==> config.mk <==
export PLATFORM = ihp-sg13g2
export DESIGN_NAME = accel_widget
export DESIGN_NICKNAME = d
export VERILOG_FILES = /design/src/rtl/accel_widget.sv
export SDC_FILE = /design/constraint.sdc
export NUM_CORES = 1
export LEC_CHECK = 0
export BUFFER_PORTS_ARGS = -buffer_cell sg13g2_buf_2
export CORE_MARGIN = 25
export CORE_UTILIZATION = 40
export CTS_CLUSTER_SIZE = 4
export DETAILED_ROUTE_END_ITERATION = 16
export GPL_ROUTABILITY_DRIVEN = 0
export SKIP_CTS_REPAIR_TIMING = 1
export SLEW_MARGIN = 20
export SYNTH_ARGS = -nofsm -noshare
export SYNTH_HDL_FRONTEND = slang
export SYNTH_SLANG_ARGS = --single-unit
==> constraint.sdc <==
create_clock -name clk -period 8.05 [get_ports clk]
set_input_delay 0.4025 -clock clk [delete_from_list [all_inputs] [get_ports clk]]
set_output_delay 0.4025 -clock clk [all_outputs]
set_load 0.02 [all_outputs]
==> src/rtl/accel_widget.sv <==
// Per-axis sprite position engine: button-driven acceleration or autonomous bounce,
// stepping once per frame tick, with a combinational hit test against the scan position.
module accel_widget #(
  parameter int XW            = 11,
  parameter int RIGHT_BORDER  = 799,
  parameter int BOTTOM_BORDER = 599,
  parameter int INIT_X        = 384,
  parameter int INIT_Y        = 284,
  parameter int SPEED_MIN     = 1,
  parameter int SPEED_MAX     = 8,
  parameter int SPEED_W       = 5,
  parameter int ACCEL_TICKS   = 4
) (
  input  logic               clk,
  input  logic               reset,
  input  logic               tick,
  input  logic               enable,
  input  logic [1:0]         mode,
  input  logic               up,
  input  logic               down,
  input  logic               left,
  input  logic               right,
  input  logic               load,
  input  logic [XW-1:0]      firstX,
  input  logic [XW-1:0]      firstY,
  input  logic [8:0]         xSize,
  input  logic [8:0]         ySize,
  input  logic [XW-1:0]      X,
  input  logic [XW-1:0]      Y,
  output logic [XW-1:0]      myX,
  output logic [XW-1:0]      myY,
  output logic [SPEED_W-1:0] speedX,
  output logic [SPEED_W-1:0] speedY,
  output logic               atLeft,
  output logic               atRight,
  output logic               atTop,
  output logic               atBottom,
  output logic               yes
);

  localparam int SW   = XW + 2;
  localparam int HC_W = (ACCEL_TICKS > 1) ? $clog2(ACCEL_TICKS) : 1;
  localparam logic signed [SW-1:0] BX = SW'(RIGHT_BORDER);
  localparam logic signed [SW-1:0] BY = SW'(BOTTOM_BORDER);

  typedef enum logic [1:0] {IDLE = 2'd0, NEG = 2'd1, POS = 2'd2} dir_t;

  typedef struct packed {
    logic [XW-1:0]      p;
    dir_t               st;
    logic [SPEED_W-1:0] spd;
    logic [HC_W-1:0]    hc;
  } axis_t;

  axis_t ax_x, ax_y;

  function automatic axis_t axis_next(input axis_t cur, input logic [8:0] s,
                                      input logic signed [SW-1:0] b, input logic bounce,
                                      input logic neg, input logic pos);
    axis_t                nx;
    dir_t                 req;
    dir_t                 dir;
    logic signed [SW-1:0] se, pmax, pe, step, t, np;
    nx   = cur;
    dir  = IDLE;
    step = '0;
    t    = '0;
    se   = $signed(SW'(s));
    pe   = $signed({2'b00, cur.p});
    pmax = (se > b) ? '0 : b - se;
    req  = (neg && !pos) ? NEG : ((pos && !neg) ? POS : IDLE);
    if (bounce) begin
      dir    = (cur.st == NEG) ? NEG : POS;
      step   = SW'(SPEED_MIN);
      nx.spd = SPEED_W'(SPEED_MIN);
      nx.hc  = '0;
    end else if (req != cur.st) begin
      dir    = req;
      nx.st  = req;
      nx.spd = SPEED_W'(SPEED_MIN);
      nx.hc  = '0;
      step   = (req == IDLE) ? '0 : SW'(SPEED_MIN);
    end else if (cur.st != IDLE) begin
      dir  = cur.st;
      step = SW'(cur.spd);
      if (cur.hc == HC_W'(ACCEL_TICKS - 1)) begin
        nx.hc  = '0;
        nx.spd = (cur.spd >= SPEED_W'(SPEED_MAX)) ? SPEED_W'(SPEED_MAX) : cur.spd + SPEED_W'(1);
      end else begin
        nx.hc = cur.hc + HC_W'(1);
      end
    end else begin
      dir = IDLE;
    end
    // Clamp against the border; position arithmetic is wide enough never to wrap.
    case (dir)
      NEG: begin
        t  = pe - step;
        np = (t < 0) ? '0 : t;
      end
      POS: begin
        t  = pe + step;
        np = (t > pmax) ? pmax : t;
      end
      default: np = pe;
    endcase
    nx.p = np[XW-1:0];
    if (bounce) begin
      if (dir == NEG && np == '0) nx.st = POS;
      else if (dir == POS && np == pmax) nx.st = NEG;
      else nx.st = dir;
    end
    return nx;
  endfunction

  // Axis state registers: load overrides enable, motion only on enabled ticks.
  always_ff @(posedge clk or negedge reset) begin
    if (!reset) begin
      ax_x <= '{p: XW'(INIT_X), st: IDLE, spd: SPEED_W'(SPEED_MIN), hc: '0};
      ax_y <= '{p: XW'(INIT_Y), st: IDLE, spd: SPEED_W'(SPEED_MIN), hc: '0};
    end else if (load) begin
      ax_x <= '{p: firstX, st: IDLE, spd: SPEED_W'(SPEED_MIN), hc: '0};
      ax_y <= '{p: firstY, st: IDLE, spd: SPEED_W'(SPEED_MIN), hc: '0};
    end else if (enable && tick) begin
      ax_x <= axis_next(ax_x, xSize, BX, mode[0], left, right);
      ax_y <= axis_next(ax_y, ySize, BY, mode[1], up, down);
    end else begin
      ax_x <= ax_x;
      ax_y <= ax_y;
    end
  end

  logic [XW:0] x_end, y_end;

  assign myX    = ax_x.p;
  assign myY    = ax_y.p;
  assign speedX = ax_x.spd;
  assign speedY = ax_y.spd;

  assign atLeft   = (ax_x.p == '0);
  assign atTop    = (ax_y.p == '0);
  assign atRight  = ($signed({2'b00, ax_x.p}) == BX - $signed(SW'(xSize)));
  assign atBottom = ($signed({2'b00, ax_y.p}) == BY - $signed(SW'(ySize)));

  assign x_end = {1'b0, ax_x.p} + (XW+1)'(xSize);
  assign y_end = {1'b0, ax_y.p} + (XW+1)'(ySize);
  assign yes   = (X >= ax_x.p) && ({1'b0, X} <= x_end) &&
                 (Y >= ax_y.p) && ({1'b0, Y} <= y_end);

endmodule

## After elaboration in Yosys (flattened, before gate mapping)

Cells that the tools add are included.

| operators by class | value |
|---|---|
| add/subtract/negate cells | 14 |
| equal/unequal tests | 14 |
| reduce and logical (&&, ||, !) cells | 37 |
| $lt $le $gt $ge | 10 |
| multiplexer cells | 62 |

Operators with widths:

| kind | number |
|---|---|
| 13-bit two-way mux | 12 |
| 20-bit two-way mux | 4 |
| 2-bit two-way mux | 26 |
| 13-bit case mux with 2 select lines | 2 |
| 5-bit two-way mux | 10 |
| 10-bit by 9-bit subtractor with 11-bit output, first input constant | 4 |
| 7-bit two-way mux | 6 |
| 12-bit by 13-bit adder with 13-bit output | 2 |
| 13-bit by 11-bit == test with 1-bit output | 2 |
| 13-bit by 11-bit > comparator with 1-bit output | 2 |
| 13-bit logical NOT | 2 |
| 13-bit by 1-bit less-than comparator with 1-bit output, second input constant | 2 |
| 12-bit by 13-bit subtractor with 13-bit output | 2 |
| 11-bit by 9-bit adder with 12-bit output | 2 |
| 12-bit by 11-bit == test with 1-bit output | 2 |
| 11-bit by 12-bit less-or-equal comparator with 1-bit output | 2 |
| 11-bit greater-or-equal comparator | 2 |
| 11-bit logical NOT | 2 |
| 4-bit nonzero test | 4 |
| 1-bit logical AND | 12 |
| 5-bit by 1-bit adder with 5-bit output, second input constant | 2 |
| 5-bit by 4-bit greater-or-equal comparator with 1-bit output, second input constant | 2 |
| 2-bit by 1-bit == test with 1-bit output, second input constant | 4 |
| 2-bit == test, second input constant | 4 |
| other kinds (9) | 23 |

| storage, ports and cells | value |
|---|---|
| flip-flop bits (word level) | 40 |
| output and inout bits | 37 |
| bits of input ports | 73 |
| word-level logic and storage cells | 145 |

## Depth between registers and ports, before layout

Gate-level depths: netlist of run 1.

| logic depth | value |
|---|---|
| word-level depth | 23 |
| gate-level depth with buffers | 22 |
| depth with buffers taken out | 16 |

## Least setup slack after synthesis of run 1

OpenSTA, ideal clock, no wires.

| timing path | value |
|---|---|
| kind | input-to-reg |
| start | input left |
| end | register ax_x[8] (netlist bit) |
| cell stages on the path | 21 |
| required time | 7.924 ns |
| buffers on the path | 5 |
| path slack | 5.187 ns |
| arrival | 2.737 ns |
| cell sequence | buf_8 > nor2b_1 > a22oi_1 > buf_4 > nor3_1 > a221oi_1 > buf_4 > or4_1 > a21o_1 > buf_2 > xnor2_1 > nand2_1 > o21ai_1 > a221oi_1 > or2_1 > buf_2 > nand2_2 > a221oi_1 > nand4_1 > or2_1 > o21ai_1 |

| between the ends | value |
|---|---|
| cells in the longest elaborated chain, start to end | 23 |
| elaborated cells between the ends (all ways) | 39 |

Ends and longest elaborated chain:

| element | line | text |
|---|---|---|
| from (decl) | 21 | `input logic left,` |
| 1-bit logical NOT | 71 | `req = (neg && !pos) ? NEG : ((pos && !neg) ? POS : IDLE);` |
| 1-bit logical AND | 71 |  |
| 2-bit two-way mux | 71 |  |
| 2-bit two-way mux * | 71 |  |
| 2-bit logical NOT | 82 | `step = (req == IDLE) ? '0 : SW'(SPEED_MIN);` |
| 1-bit two-way mux | 82 |  |
| 5-bit two-way mux | 77 | `end else if (req != cur.st) begin` |
| 5-bit two-way mux | 72 | `if (bounce) begin` |
| [7 not listed] | n/a |  |
| 13-bit two-way mux | 121 | `end else if (load) begin` |
| 13-bit by 11-bit == test with 1-bit output | 110 | `else if (dir == POS && np == pmax) nx.st = NEG;` |
| 1-bit logical AND | 110 |  |
| 2-bit two-way mux | 110 |  |
| 2-bit two-way mux | 109 | `if (dir == NEG && np == '0) nx.st = POS;` |
| 2-bit two-way mux | 108 | `if (bounce) begin` |
| 20-bit two-way mux | 124 | `end else if (enable && tick) begin` |
| 20-bit two-way mux | 121 |  |
| to (signal assigned) | 119 | `ax_x <= '{p: XW'(INIT_X), st: IDLE, spd: SPEED_W'(SPEED_MIN), hc: '0};` |
| to (signal assigned) | 122 | `ax_x <= '{p: firstX, st: IDLE, spd: SPEED_W'(SPEED_MIN), hc: '0};` |
| to (signal assigned) | 125 | `ax_x <= axis_next(ax_x, xSize, BX, mode[0], left, right);` |
| to (decl) | 55 | `axis_t ax_x, ax_y;` |

Every way passes the cells marked *; elsewhere a longest branch is shown, timed or not. The select of a mux whose other input is x is not followed.
A chain may end at the register's enable or synchronous reset.

## Worst setup path in the final report of run 1

| timing path | value |
|---|---|
| start | register ax_y[7] (netlist bit) |
| end | register ax_y[8] (netlist bit) |

| between the ends | value |
|---|---|
| cells in the longest elaborated chain, start to end | 19 |
| elaborated cells between the ends (all ways) | 36 |

Ends and longest elaborated chain:

| element | line | text |
|---|---|---|
| from (decl) | 55 |  |
| from (signal assigned) | 120 | `ax_y <= '{p: XW'(INIT_Y), st: IDLE, spd: SPEED_W'(SPEED_MIN), hc: '0};` |
| from (signal assigned) | 123 | `ax_y <= '{p: firstY, st: IDLE, spd: SPEED_W'(SPEED_MIN), hc: '0};` |
| from (signal assigned) | 126 | `ax_y <= axis_next(ax_y, ySize, BY, mode[1], up, down);` |
| 2-bit nonzero test | 83 | `end else if (cur.st != IDLE) begin` |
| 5-bit two-way mux | 83 |  |
| 5-bit two-way mux | 77 |  |
| 5-bit two-way mux | 72 |  |
| 13-bit two-way mux | 124 |  |
| 13-bit two-way mux | 121 |  |
| 12-bit by 13-bit adder with 13-bit output or 12-bit by 13-bit subtractor with 13-bit output (tied branches) | 102, 98 |  |
| 13-bit by 11-bit > comparator with 1-bit output or 13-bit by 1-bit less-than comparator with 1-bit output (tied branches) | 103, 99 |  |
| [3 not listed] | n/a |  |
| 13-bit two-way mux | 121 |  |
| 13-bit by 11-bit == test with 1-bit output | 110 |  |
| 1-bit logical AND | 110 |  |
| 2-bit two-way mux | 110 |  |
| 2-bit two-way mux | 109 |  |
| 2-bit two-way mux | 108 |  |
| 20-bit two-way mux | 124 |  |
| 20-bit two-way mux | 121 |  |

Parallel ways exist; a longest one is shown, timed or not. The select of a mux whose other input is x is not followed.

==> flow_metrics.tcl, run 1 <==
set metrics [dict create \
    synth.top_cell.area_share_pct 14.1 \
    post-place-cells 1284 \
    synth-seq-cells 38 \
    final_nets 1368 \
    synth_area_leaders "dfrbpq_1, o21ai_1, nand2_1, nor2_1, a21oi_1" \
    grt_setup_unrepaired "no" \
    antennaDiodeCount 0 \
    ys_types 36 \
    r2r-end "ax_y[8]" \
    drt_iter0_drc 658 \
    portBuffers 107 \
    synth-main-ff-cell "dfrbpq_1" \
    grt_max_degree 9 \
    path_class "register to register" \
    tightest_slew_ns 0.555 \
    die_h_um 232 \
    via_per_inst 6.85 \
    r2r_cells 18 \
    clockBufferDepth 2 \
    clk_pin_slew_ns 0.03 \
    syn-cell-area_um2 13200 \
    die_area_um2 53700 \
    overflow 0 \
    p_leak_nw 1170 \
    finalCritPeriodShare_pct 42.8 \
    avgRoutedWirePerCell_um 27.1 \
    clock_latency_ns 0.17 \
    dp_hpwl_mm 29.5 \
    startpoint "ax_y[7]" \
    antenna_found_initial 0 \
    core_area_um2 32100 \
    io_pins 110 \
    setup_viol 0 \
    max-vdd-ir-drop_mv 1.27 \
    fp.dieW_um 232 \
    holdPathStages 2 \
    syn_inst 1253 \
    wirelength_mm 35.1 \
    grt_use_total_pct 8.46 \
    ys.warnings.count 1 \
    finalHoldViolCount 0 \
    yosysTopAreaCell "dfrbpq_1" \
    arrival_ns 3.48 \
    cts_num_sinks 38 \
    tap_cells 0 \
    max-cap-violations 0 \
    synth.yosys.seq_area_share_pct 14.1 \
    power-per-cell-area_nw_per_um2 59.1 \
    status "completed" \
    critical_path_peak_fanout 8 \
    drc 0 \
    hold_path_class "register to register" \
    worst_hold_slack_ns 0.316 \
    drv_fanout 0 \
    vias 8872 \
    cp-start-kind "register" \
    reg2reg_slack_ns 4.61 \
    fillers 2191 \
    ant_nets 0 \
    final_cells 1295 \
    postLayoutCellArea_um2 13800 \
    placed_area_um2 13500 \
    cts_root_buf "buf_8" \
    numCtsBuffers 9 \
    endpoint_kind "register" \
    initial_core_util_pct 41.1 \
    slew_headroom_pct 77.8 \
    synth_area_per_cell_um2 10.6 \
    drive_gt1_share_pct 9.73 \
    totalNegativeSetupSlack_ns 0 \
    fin_skew_ns 0.00258 \
    grt_pass1_vias 8274 \
    rows 47 \
    worstSetupEndpoint "ax_y[8]" \
    grt_pass1_wl_mm 54.8 \
    drtPass1Iterations 7 \
    finalMaxSlewViolations 0 \
    timing.rr.start "ax_y[7]" \
    cp_data_required_time_ns 8.09 \
    htreeDepth 3 \
    fmax_mhz 291 \
    cts_tree "built" \
    area_delta_synth_final_pct 4.03 \
    min_period_ns 3.44 \
]
==> flip-flops by register name, summed over array words and instances, names as in the netlist <==
name and count:
myX 11, myY 11, ax_x 4, ax_y 4, speedX 4, speedY 4
==> through the flow <==
step                setup slack, ns  total power [W]  util (%)
global route                   4.34         0.000865      42.8
detailed placement             4.48         0.000673      42.1
finish                         4.61         0.000813      42.8
floorplan                      5.19         0.000580         -
CTS                            4.62         0.000810      42.8
global placement               4.56         0.000670      42.1
==> placed cells by master, fill, tap and decap left out, types with 19 or more instances in the layout <==
cell type  count
nor2b_1       30
inv_1         71
a21oi_1      105
o21ai_1      176
a221oi_1      33
a21o_1        29
dfrbpq_1      38
xnor2_1       54
buf_1         66
buf_2        107
a22oi_1       43
nor3_1        55
nor4_1        19
nand3_1       37
mux2_1        27
nor2_1       135
nand2_1      145
==> report_power, final <==
| group | total, W | switching [W] | internal, W |
|---|---|---|---|
| combinational | 0.000391 | 0.000247 | 0.000144 |
| clock | 0.000136 | 0.0000524 | 0.0000827 |
| sequential | 0.000286 | 0.0000155 | 0.000271 |
==> logic make-up (layout without fill, tap and decap cells) <==
kind of cell              count (synthesis)  count (layout)  synth area share (%)
buffers and inverters                   212             253                  11.5
other                                     1               2                0.0549
and+or+nand+nor                         519             519                  33.8
DFF                                      38              38                  14.1
AOI/OAI and AO/OA                       388             388                  29.4
xor gates and xnor gates                 68              68                  7.46
muxes                                    27              27                  3.70
==> worst min-delay path by stage <==
stage                 start      end  slack [ns]
floorplan           ax_x[0]  ax_x[0]        0.28
global placement    ax_y[1]  ax_y[1]        0.30
detailed placement  ax_y[1]  ax_y[1]        0.31
CTS                 ax_y[1]  ax_y[1]        0.32
global route        ax_y[0]  ax_y[0]        0.34
finish              ax_y[1]  ax_y[1]        0.32
==> cell type report <==
cell class | count | area [um2] | share of cell area (%)
multi-input combinational | 1002 | 9830 | 71.5
sequential | 38 | 1860 | 13.5
timing repair buffer | 173 | 1450 | 10.5
inverter | 69 | 376 | 2.73
clock buffer | 9 | 212 | 1.54
tie | 2 | 14.5 | 0.105
clock inverter | 2 | 10.9 | 0.0791
==> synthesized netlist by cell type (all sizes together) (33+ instances only) <==
cell type,count
o21ai,176
nand2,146
buf,143
nor2,136
a21oi,107
inv,69
nor3,57
xnor2,54
a22oi,43
dfrbpq,38
nand3,37
a221oi,33
nor2b,33
==> critical path, cell delays in order (launching register included) <==
cell and delay [ns]:
dfrbpq_1 0.26, nor2b_2 0.21, mux2_1 0.16, a21o_1 0.13, a21oi_1 0.09, a22oi_1 0.22, o21ai_1 0.14, buf_1 0.16
buf_1 0.16, o21ai_1 0.12, o21ai_1 0.08, a22oi_1 0.10, o21ai_1 0.07, a221oi_1 0.47, mux2_1 0.27, a221oi_1 0.23
nand3_1 0.16, or4_1 0.18, o21ai_1 0.10
==> metal layers <==
metal,GRT usage (%),wire (um)
Metal2,22.1,18400
Metal3,12.6,15000
Metal4,0.144,1680
Metal5,0,52
Note: power is estimated with default switching activity, not from simulation.
==> run 2, diff against run 1 <==
==> constraint.sdc (replaced) <==
create_clock -name clk -period 3.4 [get_ports clk]
set_input_delay 0.17 -clock clk [delete_from_list [all_inputs] [get_ports clk]]
set_output_delay 0.17 -clock clk [all_outputs]
set_load 0.02 [all_outputs]
==> flow_metrics.tcl, run 2 (same netlist as run 1, synthesis figures left out) <==
set metrics [dict create \
    max_stage_delay_ns 0.27 \
    grt_pass1_vias 8561 \
    htreeDepth 3 \
    wirelength_mm 35.5 \
    reg2reg_slack_ns 0.26 \
    initial_core_util_pct 41.1 \
    drive_gt1_share_pct 9.60 \
    r2r_cells 16 \
    clock_latency_ns 0.17 \
    rows 47 \
    vias 8910 \
    grt_setup_unrepaired "no" \
    antenna_found_initial 0 \
    finish.utilization_pct 43.2 \
    ant_nets 0 \
    timing.rr.start "ax_x[8]" \
    dp_hpwl_mm 29.8 \
    max-cap-violations 0 \
    drv_fanout 0 \
    finalMaxSlewViolations 0 \
    cp-start-kind "register" \
    drtPass1Iterations 5 \
    power-per-cell-area_nw_per_um2 139 \
    cts_num_sinks 38 \
    fin_skew_ns 0.00306 \
    status "completed" \
    p_leak_nw 1170 \
    finalCritPeriodShare_pct 92.5 \
    core_area_um2 32100 \
    arrival_ns 3.19 \
    portBuffers 107 \
    die_area_um2 53700 \
    startpoint "ax_x[8]" \
    final_nets 1386 \
    io_pins 110 \
    totalNegativeSetupSlack_ns 0 \
    clockBufferDepth 2 \
    grt_use_total_pct 8.48 \
    cp_slowest_cell "nor3_2" \
    hold_path_class "primary input to register" \
    fmax_mhz 318 \
    crit_path_frequent_cell "a221oi_1" \
    grt_max_degree 9 \
    fp.dieW_um 232 \
    area_delta_synth_final_pct 5.02 \
    die_h_um 232 \
    max-vdd-ir-drop_mv 3.21 \
    min_period_ns 3.14 \
    numCtsBuffers 9 \
    endpoint_kind "register" \
    drc 0 \
    worst_hold_slack_ns 0.134 \
    final_common_cell "o21ai_1" \
    setup_viol 0 \
    grt_pass1_wl_mm 55.6 \
    critical_path_peak_fanout 8 \
    slew_headroom_pct 84.9 \
    holdPathStages 2 \
    tap_cells 0 \
    antennaDiodeCount 0 \
    finalHoldViolCount 0 \
    cts_root_buf "buf_8" \
    clk_pin_slew_ns 0.03 \
    placed_area_um2 13600 \
    cts_tree "built" \
    crit_chain "nor2b_1 -> a22oi_1 -> buf_1 -> nor3_2 -> nor2_1 -> a221oi_1 -> nand2_1 -> o21ai_1 -> nand2_1 -> a221oi_1 -> or2_1 -> nand2_2 -> a221oi_1 -> nand4_1 -> or2_1 -> o21ai_1" \
    path_class "register to register" \
    drt_iter0_drc 611 \
    avgRoutedWirePerCell_um 27.0 \
    via_per_inst 6.79 \
    tightest_slew_ns 0.380 \
    overflow 0 \
    final_cell_mix "o21ai_1, nand2_1, nor2_1" \
    postLayoutCellArea_um2 13900 \
    worstHoldStart "firstY[8]" \
    cp_data_required_time_ns 3.44 \
]
-- run 2: final cells by class --
| type | instances | area (um2) |
|---|---|---|
| sequential | 38 | 1860 |
| multi-input combinational | 1002 | 9830 |
| clock inverter | 2 | 10.9 |
| timing repair buffer | 191 | 1580 |
| fill | 2172 | 18300 |
| clock buffer | 9 | 212 |
| inverter | 69 | 376 |
| tie | 2 | 14.5 |
-- run 2: final timing paths --
path | end
min in group asynchronous | myX[2]
min | myY[8]
max in group asynchronous | myY[10]
max reg2reg | ax_x[8]
max | ax_x[8]
min reg2reg | ax_y[1]
-- run 2: per-layer routing --
layer / vias to the layer above / wire length [um] / GRT usage [%]
Metal1: 4465 / - / -
Metal2: 4115 / 18100 / 21.7
Metal3: 323 / 15400 / 13.0
Metal4: 7 / 1910 / 0.160
Metal5: - / 26 / 0
-- run 2: power by group --
part	internal, W	switching, W
registers	0.000642	0.0000350
clock network	0.000196	0.000125
logic	0.000346	0.000589
total	0.00118	0.000749
-- run 2: through the flow --
| step | setup WS (ns) | cells | power, W |
|---|---|---|---|
| 2_1_floorplan | 0.760 | 1254 | 0.00137 |
| 3_3_place_gp | 0.395 | 1299 | 0.00159 |
| 3_5_place_dp | 0.252 | 1299 | 0.00160 |
| 4_1_cts | 0.246 | 1310 | 0.00193 |
| 5_1_grt | 0.00125 | 1313 | 0.00206 |
| 6_report | 0.255 | 1313 | 0.00193 |
-- run 2: worst max-delay path: cells and delay by family, from the launching register on --
| kind | cells | cell delay (ns) |
|---|---|---|
| and+or+nand+nor | 9 | 1.55 |
| AOI/OAI and AO/OA | 6 | 1.07 |
| DFF | 1 | 0.26 |
| buffers and inverters | 1 | 0.13 |
